### src/rtl/pkt_gen_ctrl_pkg.sv
// pkt_gen_ctrl_pkg: shared state encoding and default width for the packet generator.
`default_nettype none

package pkt_gen_ctrl_pkg;

  localparam int PKTGEN_DATA_W = 8;

  typedef enum logic [0:0] {
    IDLE = 1'b0,
    SEND = 1'b1
  } pktgen_state_e;

endpackage

`default_nettype wire

### src/rtl/pkt_gen_ctrl.sv
// ============================================================================
// Module   : pkt_gen_ctrl
// Purpose  : Packet-generator sequencer driving an Avalon-ST source (ready
//            latency 0) from shadowed NUMPKTS/PKTLENGTH/PAYLOAD settings.
// Options  : PKTGEN_INCR_PAYLOAD_EN -- data = payload + beat index when defined,
//            constant payload otherwise.
// Revision : 1.0 - initial release
// ============================================================================
`default_nettype none

module pkt_gen_ctrl
  import pkt_gen_ctrl_pkg::*;
#(
  parameter int DATA_W = PKTGEN_DATA_W
) (
  input  logic              clk,
  input  logic              reset,
  input  logic [DATA_W-1:0] cfg_numpkts,
  input  logic [DATA_W-1:0] cfg_pktlength,
  input  logic [DATA_W-1:0] cfg_payload,
  input  logic              start_req,
  input  logic              stop_req,
  input  logic              src_ready,
  output logic              src_valid,
  output logic [DATA_W-1:0] src_data,
  output logic              src_sop,
  output logic              src_eop,
  output logic              busy,
  output logic              done,
  output logic [DATA_W-1:0] pkts_sent
);

  pktgen_state_e     state_q, state_d;
  logic [DATA_W-1:0] num_q, num_d;
  logic [DATA_W-1:0] len_q, len_d;
  logic [DATA_W-1:0] pay_q, pay_d;
  logic [DATA_W-1:0] beat_q, beat_d;
  logic [DATA_W-1:0] pkts_q, pkts_d;
  logic              stop_q, stop_d;

  logic              valid_q, valid_d;
  logic              sop_q, sop_d;
  logic              eop_q, eop_d;
  logic [DATA_W-1:0] data_q, data_d;
  logic              busy_q, busy_d;
  logic              done_q, done_d;

  logic              w_accept;
  logic              w_last;

  assign w_accept = valid_q & src_ready;
  assign w_last   = (beat_q == len_q - DATA_W'(1));

  always_comb begin
    state_d = state_q;
    num_d   = num_q;
    len_d   = len_q;
    pay_d   = pay_q;
    beat_d  = beat_q;
    pkts_d  = pkts_q;
    stop_d  = stop_q;
    done_d  = 1'b0;

    case (state_q)
      IDLE: begin
        if (start_req && (cfg_pktlength != '0)) begin
          state_d = SEND;
          num_d   = cfg_numpkts;
          len_d   = cfg_pktlength;
          pay_d   = cfg_payload;
          beat_d  = '0;
          pkts_d  = '0;
          stop_d  = 1'b0;
        end
      end
      SEND: begin
        if (stop_req) stop_d = 1'b1;
        if (w_accept) begin
          if (w_last) begin
            pkts_d = pkts_q + DATA_W'(1);
            beat_d = '0;
            // A stop strobe landing on the eop accept still ends the run here.
            if (stop_req || stop_q || ((num_q != '0) && (pkts_d == num_q))) begin
              state_d = IDLE;
              done_d  = 1'b1;
            end
          end else begin
            beat_d = beat_q + DATA_W'(1);
          end
        end
      end
      default: state_d = IDLE;
    endcase

    // Outputs are decoded from next state so every port comes straight off a flop.
    valid_d = (state_d == SEND);
    busy_d  = (state_d == SEND);
    sop_d   = valid_d && (beat_d == '0);
    eop_d   = valid_d && (beat_d == len_d - DATA_W'(1));
`ifdef PKTGEN_INCR_PAYLOAD_EN
    data_d  = valid_d ? (pay_d + beat_d) : '0;
`else
    data_d  = valid_d ? pay_d : '0;
`endif
  end

  always_ff @(posedge clk) begin
    if (reset) begin
      state_q <= IDLE;
      num_q   <= '0;
      len_q   <= '0;
      pay_q   <= '0;
      beat_q  <= '0;
      pkts_q  <= '0;
      stop_q  <= 1'b0;
      valid_q <= 1'b0;
      sop_q   <= 1'b0;
      eop_q   <= 1'b0;
      data_q  <= '0;
      busy_q  <= 1'b0;
      done_q  <= 1'b0;
    end else begin
      state_q <= state_d;
      num_q   <= num_d;
      len_q   <= len_d;
      pay_q   <= pay_d;
      beat_q  <= beat_d;
      pkts_q  <= pkts_d;
      stop_q  <= stop_d;
      valid_q <= valid_d;
      sop_q   <= sop_d;
      eop_q   <= eop_d;
      data_q  <= data_d;
      busy_q  <= busy_d;
      done_q  <= done_d;
    end
  end

  assign src_valid = valid_q;
  assign src_data  = data_q;
  assign src_sop   = sop_q;
  assign src_eop   = eop_q;
  assign busy      = busy_q;
  assign done      = done_q;
  assign pkts_sent = pkts_q;

endmodule

`default_nettype wire

### config.mk
export PLATFORM = asap7
export DESIGN_NAME = pkt_gen_ctrl
export DESIGN_NICKNAME = d
export VERILOG_FILES = /design/src/rtl/pkt_gen_ctrl_pkg.sv /design/src/rtl/pkt_gen_ctrl.sv
export SDC_FILE = /design/constraint.sdc
export NUM_CORES = 1
export LEC_CHECK = 0
export CAP_MARGIN = 20
export CORE_UTILIZATION = 60
export CORNER = TC
export DETAILED_ROUTE_END_ITERATION = 7
export DONT_BUFFER_PORTS = 1
export GPL_TIMING_DRIVEN = 0
export PLACE_DENSITY = 0.83
export SLEW_MARGIN = 20
export SYNTH_ARGS = -nofsm -noshare
export SYNTH_HDL_FRONTEND = slang
export SYNTH_SLANG_ARGS = --single-unit
### constraint.sdc
# times in ps, capacitances in fF
create_clock -name clk -period 474 [get_ports clk]
set_input_delay 71.1 -clock clk [delete_from_list [all_inputs] [get_ports clk]]
set_output_delay 71.1 -clock clk [all_outputs]
set_load 10 [all_outputs]
After elaboration in Yosys (flattened, before gate mapping) --
Index checks and enable logic that the tools add are counted.
Word-level totals: bits in writable memories 0, register bits after elaboration 53, ROM bits 0, latch bits 0, memories kept 0, logic and storage cells 62
Operators by class: mux-type cells 21, equality and inequality tests 7, reduce and logical (&&, ||, !) cells 14, multipliers 0, order comparisons 0, $add $sub $neg 4, shift-type cells 0, bitwise gates (word level) 5, divide/modulo/power cells 0
Operator list (number):
- two-way mux 8 bit | 10
- one-hot mux 8 bit (2 select lines) | 2
- equality test 8 bit | 3
- adder 8 x 1 -> 8 bit (second input constant) | 2
- nonzero test 8 bit | 2
- subtractor 8 x 1 -> 8 bit (second input constant) | 2
- zero test 8 bit | 1
- two-way mux 1 bit | 7
- logical AND 1 bit | 4
- != test 2 x 1 -> 1 bit (second input constant) | 2
- != test 2 bit (second input constant) | 2
- NOT 1 bit | 4
- one-hot mux 1 bit (2 select lines) | 2
- AND reduction 2 bit | 2
- OR reduction 4 bit | 1
- AND reduction 3 bit | 1
- logical OR 1 bit | 2
- OR reduction 2 bit | 1
- bitwise AND 1 bit | 1

Longest topological paths before layout --
Gate-level depths: netlist of the first run.
depth in word-level cells 10, gate-level depth with buffers 11

Least setup slack after synthesis of the first run --
No wires, ideal clock.
kind reg-to-reg, from register len_q[0], to register eop_q, in the netlist src_eop, stages on the path, launching flop included 11, setup time 20.5 ps, buffers on the path 1, arrival 382.3 ps, required time 453.5 ps, period minus slack after synthesis 402.8 ps, setup slack 71.2 ps, cells stage by stage DFFHQNx1 > AND2x2 > AND3x1 > OA211x2 > OR2x2 > AO32x1 > BUFx2 > OR2x2 > XOR2x2 > OA211x2 > AND4x2
On the way: longest elaborated chain between the ends 7
Ends and longest elaborated chain:
- from (decl) | line pkt_gen_ctrl.sv:35 | logic [DATA_W-1:0] len_q, len_d;
- from (signal assigned) | line pkt_gen_ctrl.sv:125 | len_q <= len_d;
- subtractor 8 x 1 -> 8 bit | line pkt_gen_ctrl.sv:52 | assign w_last = (beat_q == len_q - DATA_W'(1));
- equality test 8 bit | line pkt_gen_ctrl.sv:52
- two-way mux 8 bit | line pkt_gen_ctrl.sv:79 | if (w_last) begin
- two-way mux 8 bit | line pkt_gen_ctrl.sv:78 | if (w_accept) begin
- one-hot mux 8 bit (2 select lines) | line pkt_gen_ctrl.sv:64 | case (state_q)
- equality test 8 bit | line pkt_gen_ctrl.sv:99 | eop_d = valid_d && (beat_d == len_d - DATA_W'(1));
- logical AND 1 bit (*) | line pkt_gen_ctrl.sv:99
- to (signal assigned) | line pkt_gen_ctrl.sv:132 | eop_q <= eop_d;
- to (decl) | line pkt_gen_ctrl.sv:43 | logic eop_q, eop_d;
Every way passes the cells marked *; elsewhere a longest branch is shown, timed or not. A chain may end at the register's enable or synchronous reset.

Worst setup path in the final report of the first run --
Ends and elaborated chain as after synthesis.

==> run metrics, run 1 <==
Pins Over Slew Limit 0; top_reg_cell synth DFFHQNx1; Via-to-Cell Ratio 7.031; Synth Instances ~350; M3 usage 0.1574; grt M2 use 0.2097; crit-path cells AND2x2 -> AND3x1 -> OA211x2 -> OR2x2 -> AO32x1 -> BUFx2 -> OR2x2 -> XNOR2x2 -> AND4x1 -> AND4x2; hold buffer count at cts 0; Starting Density 0.6202; setup TNS 0 ps; first-pass GRT wire length 1260 um; port bufs 0; reg2reg start len_q[0]$_SDFF_PP0_; adder and majority gate portion of the synthesized area 0; Finished Layout Cells 419; Power Dens Cells 5769 nW/um^2; Clock Skew 9.940 ps; slowest cell on the critical path DFFHQNx1; synthesis-stage register bit count between 50 and 60; CP bufs+invs 1; initial DRC count 37; DRT antenna net count 0; Hold Path Cell Cnt 1; post-route clock period utilization 0.9124; routed wl M4 77 um; critical path's top delay family simple AND/OR/NAND/NOR gates; Worst Tran Pin Value approximately 130 ps; total CTS buffers 5; Final #Nets ~390; GR peak layer M2; Worst slew margin 0.6091; M3 wire length 349 um; compound-gate portion of the synthesized area 0.1773; commonest non-fill, non-tap cell in the layout DFFHQNx1; final wirelength just under 800 um; antenna cells 0; die height 10.62 um; # DRC 0; Synth cell types 31; hold slack 16.66 ps; largest stage delay on the critical path between 70 and 80 ps; CP dominant cell by count OR2x2; Max Freq ~2300 MHz; Critical Path Sink Type register; register area share after synthesis 0.3467; status finished clean; placed insts 411; xor and xnor fraction of the mapped netlist area 0.1227; largest family of logic cells by synthesized area simple AND/OR/NAND/NOR gates; wire length on M2 323 um; Ys Warns 1; Final Hold Viols 0; CP arrival around 480 ps; Final GP Congestion 0.6043; vias in the first global route 2710; H-tree depth 2; clock sinks 53; min-delay src cfg_numpkts[5]; WHS Endpoint num_q[5]$_SDFFE_PP0P_; worst min-delay path class primary input to register; worst r2r path cells 10; R2R Path End src_eop$_SDFF_PP0_; leakage power ~42 nW; Detailed Routing Iterations Pass 1 4; RSZ-0062 raised after global routing no; Worst-path clk slew between 50 and 60 ps; post-synthesis simple-gate area fraction 0.2781; commonest cells after routing, fill and taps aside DFFHQNx1 (53), INVx1 (32), NAND2x1 (32); Critical Path RT 525 ps; final setup margin 41.51 ps; grt ovf 0; final core occ 0.6575; Yosys top cell by area DFFHQNx1; CTS resizes 0; setup violators final 0; DP Wirelength between 600 and 700 um; register-to-register setup slack between 40 and 50 ps; Row Count 31; layout cell share with drive strength beyond 1 0.4034; Peak supply drop between 1.5 and 2 mV; root buf cell BUFx2; top cell type's share of synthesized area 0.3467; M4 GRT Util 0.03229; later-pin clock latency in the skew report 63 ps; Period minus WS final 432.5 ps; IO Count 50; DR WL/cell 1.864 um; die width 10.62 um; clock tree from TritonCTS built; gr usage total 0.08699; synth top area cells DFFHQNx1 (35%), XNOR2x2 (8.3%), NAND2x1 (6.3%); Crit Path Max Fanout 10; Worst setup SP type register; die area 112.7 um^2; largest net degree at the start of global routing 19; maxcap violations 0; Synth Area per Inst 0.1277 um^2; CTS Buffer Depth 2; Core ar. 71.86 um^2; Setup CP Type register to register; Mapped Area 44.57 um^2; post-CTS setup buffers 0; pre-CTS WS 44.98 ps; via count 2946; Area Overhead vs Synth 6.019%; Post-synth ARST share 0; Net Count, Synth around 380
-- metrics by stage --
step | cell area, um^2 | total power, mW
after floorplan | 44.57 | 0.2101
after global placement | 46.38 | 0.2153
after detailed placement | 46.38 | 0.2158
after CTS | 47.25 | 0.2733
after global routing | 47.25 | 0.2802
final | 47.25 | 0.2726
-- worst max-delay path by stage --
stage,slack (ps),start,endpoint,cells past startpoint
after floorplan,71,len_q[0]$_SDFF_PP0_,src_eop$_SDFF_PP0_,10
after global placement,47,pkts_sent[2]$_SDFFE_PP0P_,src_eop$_SDFF_PP0_,10
after detailed placement,45,len_q[0]$_SDFF_PP0_,src_eop$_SDFF_PP0_,10
after CTS,41,len_q[0]$_SDFF_PP0_,src_eop$_SDFF_PP0_,10
after global routing,32,pkts_sent[2]$_SDFFE_PP0P_,src_eop$_SDFF_PP0_,10
final,42,len_q[0]$_SDFF_PP0_,src_eop$_SDFF_PP0_,10
-- cell type report --
| type | count | area (um^2) |
|---|---|---|
| fillers | 391 | 24.61 |
| flip-flops and latches | 53 | 15.45 |
| well taps | 62 | 1.808 |
| inverters | 32 | 1.400 |
| clock inverters | 3 | 0.5103 |
| clock buffers | 5 | 0.3645 |
| multi-input cells | 240 | 25.76 |
| plain buffers | 24 | 1.954 |
-- synthesized netlist by cell type (2+ instances only) --
master	count
AND2x2	18
AND3x1	13
AND4x1	8
AND5x1	2
AO21x1	14
AO32x1	3
AOI21x1	3
AOI22x1	2
BUFx2	20
BUFx6f	2
DFFHQNx1	53
INVx1	32
NAND2x1	32
NOR2x1	21
NOR3x1	4
OA211x2	22
OA21x2	22
OAI21x1	4
OR2x2	14
OR3x1	13
OR4x1	6
XNOR2x2	23
XOR2x2	10
-- registers in the layout (all words and copies together) (netlist names) --
name,count
stop_q,1
src_data,8
src_sop,1
pkts_sent,8
pay_q,8
src_eop,1
beat_q,8
busy,1
num_q,8
done,1
len_q,8
-- metal layers --
metal | part of all wire | vias up
M1 | - | 1175
M2 | 0.41 | 1582
M3 | 0.45 | 153
M4 | 0.099 | 36
M5 | 0.040 | 0
M6 | 0 | 0
M7 | 0 | -
-- cell families (layout without fill, tap and decap cells) --
| kind of cell | count (synthesis) | count (layout) |
|---|---|---|
| and+or+nand+nor | 134 | 134 |
| AOI/OAI and AO/OA | 72 | 72 |
| DFF | 53 | 53 |
| buffers and inverters | 56 | 64 |
| xor gates and xnor gates | 34 | 34 |
-- worst register-to-register path: stages (launching register included) --
cell and delay (ps):
DFFHQNx1 77, AND2x2 37, AND3x1 38, OA211x2 49
OR2x2 27, AO32x1 33, BUFx2 32, OR2x2 37
XNOR2x2 31, AND4x1 30, AND4x2 34
-- where the power goes --
| part | total, mW | internal, mW | switching, mW | leakage [nW] |
|---|---|---|---|---|
| sequential | 0.144 | 0.139 | 0.00510 | 11.8 |
| clock | 0.0624 | 0.0152 | 0.0472 | 0.713 |
| combinational | 0.0661 | 0.0319 | 0.0343 | 29.0 |
Note: power is estimated with default switching activity, not from simulation.
==> run 2, diff against run 1 <==
PLACE_DENSITY = 0.78   (was 0.83)
==> run metrics, run 2 (synthesized netlist as in run 1, its figures left out) <==
commonest non-fill, non-tap cell in the layout DFFHQNx1; Worst slew margin 0.6049; Max Freq 2259 MHz; setup violators final 0; Final #Nets 385; # DRC 0; die height 10.62 um; H-tree depth 2; Peak supply drop 1.963 mV; Via-to-Cell Ratio around 7.2; Starting Density 0.6202; later-pin clock latency in the skew report 60 ps; hold buffer count at cts 0; crit-path cells AND2x2 -> AND3x1 -> XNOR2x2 -> AOI211x1 -> AO32x1 -> BUFx2 -> OR2x2 -> AO32x1 -> AND4x1 -> AND4x2; Worst Tran Pin Value 126.4 ps; Critical Path Sink Type register; DP Wirelength 620.4 um; worst min-delay path class primary input to register; clock sinks 53; Period minus WS final approximately 440 ps; via count 3024; die width approximately 11 um; clock tree from TritonCTS built; post-route clock period utilization 0.9341; hold slack 18.08 ps; Pins Over Slew Limit 0; DR WL/cell about 1.9 um; CTS resizes 0; root buf cell BUFx2; Clock Skew roughly 6.6 ps; total CTS buffers 5; Detailed Routing Iterations Pass 1 2; slowest cell on the critical path DFFHQNx1; Worst-path clk slew about 50 ps; Row Count 31; first-pass GRT wire length 1291 um; Core ar. 71.86 um^2; commonest cells after routing, fill and taps aside DFFHQNx1 (53), INVx1 (32), NAND2x1 (32); maxcap violations 0; largest net degree at the start of global routing 17; antenna cells 0; RSZ-0062 raised after global routing no; Final Hold Viols 0; Power Dens Cells 6124 nW/um^2; final wirelength 808 um; fill count 404; setup TNS 0 ps; CP dominant cell by count AO32x1; pre-CTS WS 35.90 ps; grt ovf 0; leakage power ~42 nW; gr usage total 0.08959; Final GP Congestion 0.5957; register-to-register setup slack around 31 ps; Crit Path Max Fanout 10; Worst setup SP type register; vias in the first global route 2855; die area about 110 um^2; layout cell share with drive strength beyond 1 0.4034; Critical Path RT 522 ps; status finished clean; largest stage delay on the critical path 77 ps; CP arrival 491 ps; Setup CP Type register to register; Area Overhead vs Synth 6.281%; DRT antenna net count 0; post-CTS setup buffers 0; CTS Buffer Depth 2; IO Count 50; port bufs 0; initial DRC count 27; final setup margin roughly 31 ps
==> run 2: final timing paths <==
| kind | from | end | cells after the start |
|---|---|---|---|
| max reg2reg | len_q[0]$_SDFF_PP0_ | src_eop$_SDFF_PP0_ | 10 |
| max | len_q[0]$_SDFF_PP0_ | src_eop$_SDFF_PP0_ | 10 |
| min reg2reg | pkts_sent[3]$_SDFFE_PP0P_ | pkts_sent[3]$_SDFFE_PP0P_ | 2 |
| min | cfg_numpkts[6] | num_q[6]$_SDFFE_PP0P_ | 1 |
==> run 2: through the flow <==
stage | power (mW) | instances | util | instance area, um^2
floorplan | 0.2101 | 349 | - | 44.57
global placement | 0.2155 | 411 | 0.6454 | 46.38
detailed placement | 0.2162 | 411 | 0.6454 | 46.38
CTS | 0.2903 | 419 | 0.6592 | 47.37
global route | 0.2975 | 419 | 0.6592 | 47.37
finish | 0.2901 | 419 | 0.6592 | 47.37
==> run 2: worst max-delay path: cells and delay by family (launching register included) <==
kind | cells | cell delay [ps]
compound gates | 3 | 86
xor+xnor | 1 | 46
buf+inv | 1 | 35
flops | 1 | 77
simple gates | 5 | 184
==> run 2: cell type report <==
cell class                      instances  area, um^2  area share
Inverter                               32       1.400     0.02955
Clock buffer                            7      0.9185     0.01939
Buffer                                 24       1.954     0.04124
Clock inverter                          1     0.07290    0.001539
Tap cell                               62       1.808     0.03817
Sequential cell                        53       15.45      0.3263
Multi-Input combinational cell        240       25.76      0.5439
==> run 2: power by group <==
group	leakage (nW)	internal, mW	switching [mW]	total [mW]
clock network	1.27	0.0364	0.0432	0.0797
registers	11.8	0.139	0.00509	0.144
logic	29.0	0.0319	0.0346	0.0665
total	42.1	0.207	0.0829	0.290
==> run 2: metal layers <==
metal,wire (um),share of wire,global-route usage,up-vias
M2,318,0.39,0.2044,1610
M4,91,0.11,0.03628,30
M5,33,0.041,0.02529,0
M6,0,0,0,0
M7,0,0,0,-
M1,-,-,-,1176
M3,365,0.45,0.1713,208
==> run 3, diff against run 2 <==
MAX_ROUTING_LAYER = M5   (was not set)
==> run metrics, run 3 (synthesized netlist as in run 1, its figures left out) <==
Power Dens Cells 6121 nW/um^2; CTS resizes 0; hold buffer count at cts 0; via count around 3k; Worst slew margin 0.6054; Register Area 15.45 um^2; gr usage total 0.1165; first-pass GRT wire length 1285 um; clock tree from TritonCTS built; final wirelength ~800 um; H-tree depth 2; Starting Density 0.6202; Peak supply drop 1.955 mV; switch share 0.2854; fill count 404; root buf cell BUFx2; commonest non-fill, non-tap cell in the layout DFFHQNx1; setup violators final 0; IO Count 50; antenna cells 0; Worst-path clk slew 50 ps; DR WL/cell 1.909 um; pre-CTS WS approximately 36 ps; maxcap violations 0; initial DRC count 28; critical path's top delay family simple AND/OR/NAND/NOR gates; min-delay src cfg_numpkts[6]; # DRC 0; CP bufs+invs 1; crit-path cells AND2x2 -> AND3x1 -> XNOR2x2 -> AOI211x1 -> AO32x1 -> BUFx2 -> OR2x2 -> AO32x1 -> AND4x1 -> AND4x2; port bufs 0; post-CTS setup buffers 0; die height around 11 um; Worst setup SP type register; Final GP Congestion 0.6429; DRT antenna net count 0; Crit Path Max Fanout 10; Worst Tran Pin Value 126.3 ps; total CTS buffers 5; status finished clean; post-route clock period utilization 0.9313; commonest cells after routing, fill and taps aside DFFHQNx1 (53), INVx1 (32), NAND2x1 (32); layout cell share with drive strength beyond 1 0.4034; largest stage delay on the critical path 77 ps; leakage power 42.07 nW; sw power 0.08277 mW; Clock Skew 6.651 ps; vias in the first global route 2864; Final #Nets between 300 and 400; final setup margin about 33 ps; setup TNS 0 ps; CP arrival 489 ps; Row Count 31; Critical Path Sink Type register; Via-to-Cell Ratio 7.179; Clk network pwr share 0.274; combinational share of power 0.229; Hold Path Cell Cnt 1; Setup CP Type register to register; RSZ-0062 raised after global routing no; reg2reg start len_q[0]$_SDFF_PP0_; slowest cell on the critical path DFFHQNx1; Detailed Routing Iterations Pass 1 4; Period minus WS final 441.4 ps; CP dominant cell by count AO32x1; Pins Over Slew Limit 0; Critical Path RT 522 ps; worst r2r path cells 10; critical path depth 10; grt ovf 0; die width 10.62 um; internal power 0.2072 mW; later-pin clock latency in the skew report 60 ps; PnR Total Power approximately 0.29 mW; CTS Buffer Depth 2; Final Hold Viols 0; Core ar. 71.86 um^2; DP Wirelength 620.4 um; Reg power frac 0.496; largest net degree at the start of global routing 17; final core occ 0.6592; worst min-delay path class primary input to register; Area Overhead vs Synth 6.281%; crit path from len_q[0]$_SDFF_PP0_; clock sinks 53; Max Freq between 2000 and 2500 MHz; multi-input logic area 25.76 um^2; die area 112.7 um^2
run 3: cell counts in the layout (fill, tap and decap cells not counted):
Identical to the previous run, type by type.
run 3: metrics by stage:
step           cell area, um^2  instances  hold WS [ps]
2_1_floorplan            44.57        349         67.40
3_3_place_gp             46.38        411         70.16
3_5_place_dp             46.38        411         71.66
4_1_cts                  47.37        419         17.81
5_1_grt                  47.37        419         13.24
6_report                 47.37        419         18.12
run 3: worst register-to-register path, delay by kind of cell (launching register included):
family | cells | stage delay (ps)
AOI/OAI and AO/OA | 3 | 86
and+or+nand+nor | 5 | 186
xor gates and xnor gates | 1 | 47
buffers and inverters | 1 | 35
DFF | 1 | 77
run 3: worst paths after layout:
kind,endpoint,slack (ps)
setup / recovery,src_eop$_SDFF_PP0_,33
hold / removal,num_q[6]$_SDFFE_PP0P_,18
setup reg to reg,src_eop$_SDFF_PP0_,33
hold reg to reg,pkts_sent[3]$_SDFFE_PP0P_,71
run 3: power by group through the flow:
| stage | logic [mW] | registers [mW] | clock network (mW) |
|---|---|---|---|
| after floorplan | 0.0608 | 0.149 | 0 |
| after global placement | 0.0656 | 0.150 | 0 |
| after detailed placement | 0.0662 | 0.150 | 0 |
| after CTS | 0.0664 | 0.144 | 0.0799 |
| after global routing | 0.0690 | 0.145 | 0.0840 |
| final | 0.0665 | 0.144 | 0.0795 |
run 3: cell type report:
class	count	area share
Inverter	32	0.02955
Clock inverter	1	0.001539
Tap cell	62	0.03817
Multi-Input combinational cell	240	0.5439
Clock buffer	7	0.01939
Sequential cell	53	0.3263
Buffer	24	0.04124
run 3: layer usage:
metal  global-route usage  wire [um]
M2                 0.2083        315
M3                 0.1708        364
M4                0.03157         85
M5                0.02605         34
M6                      -          0
M7                      -          0
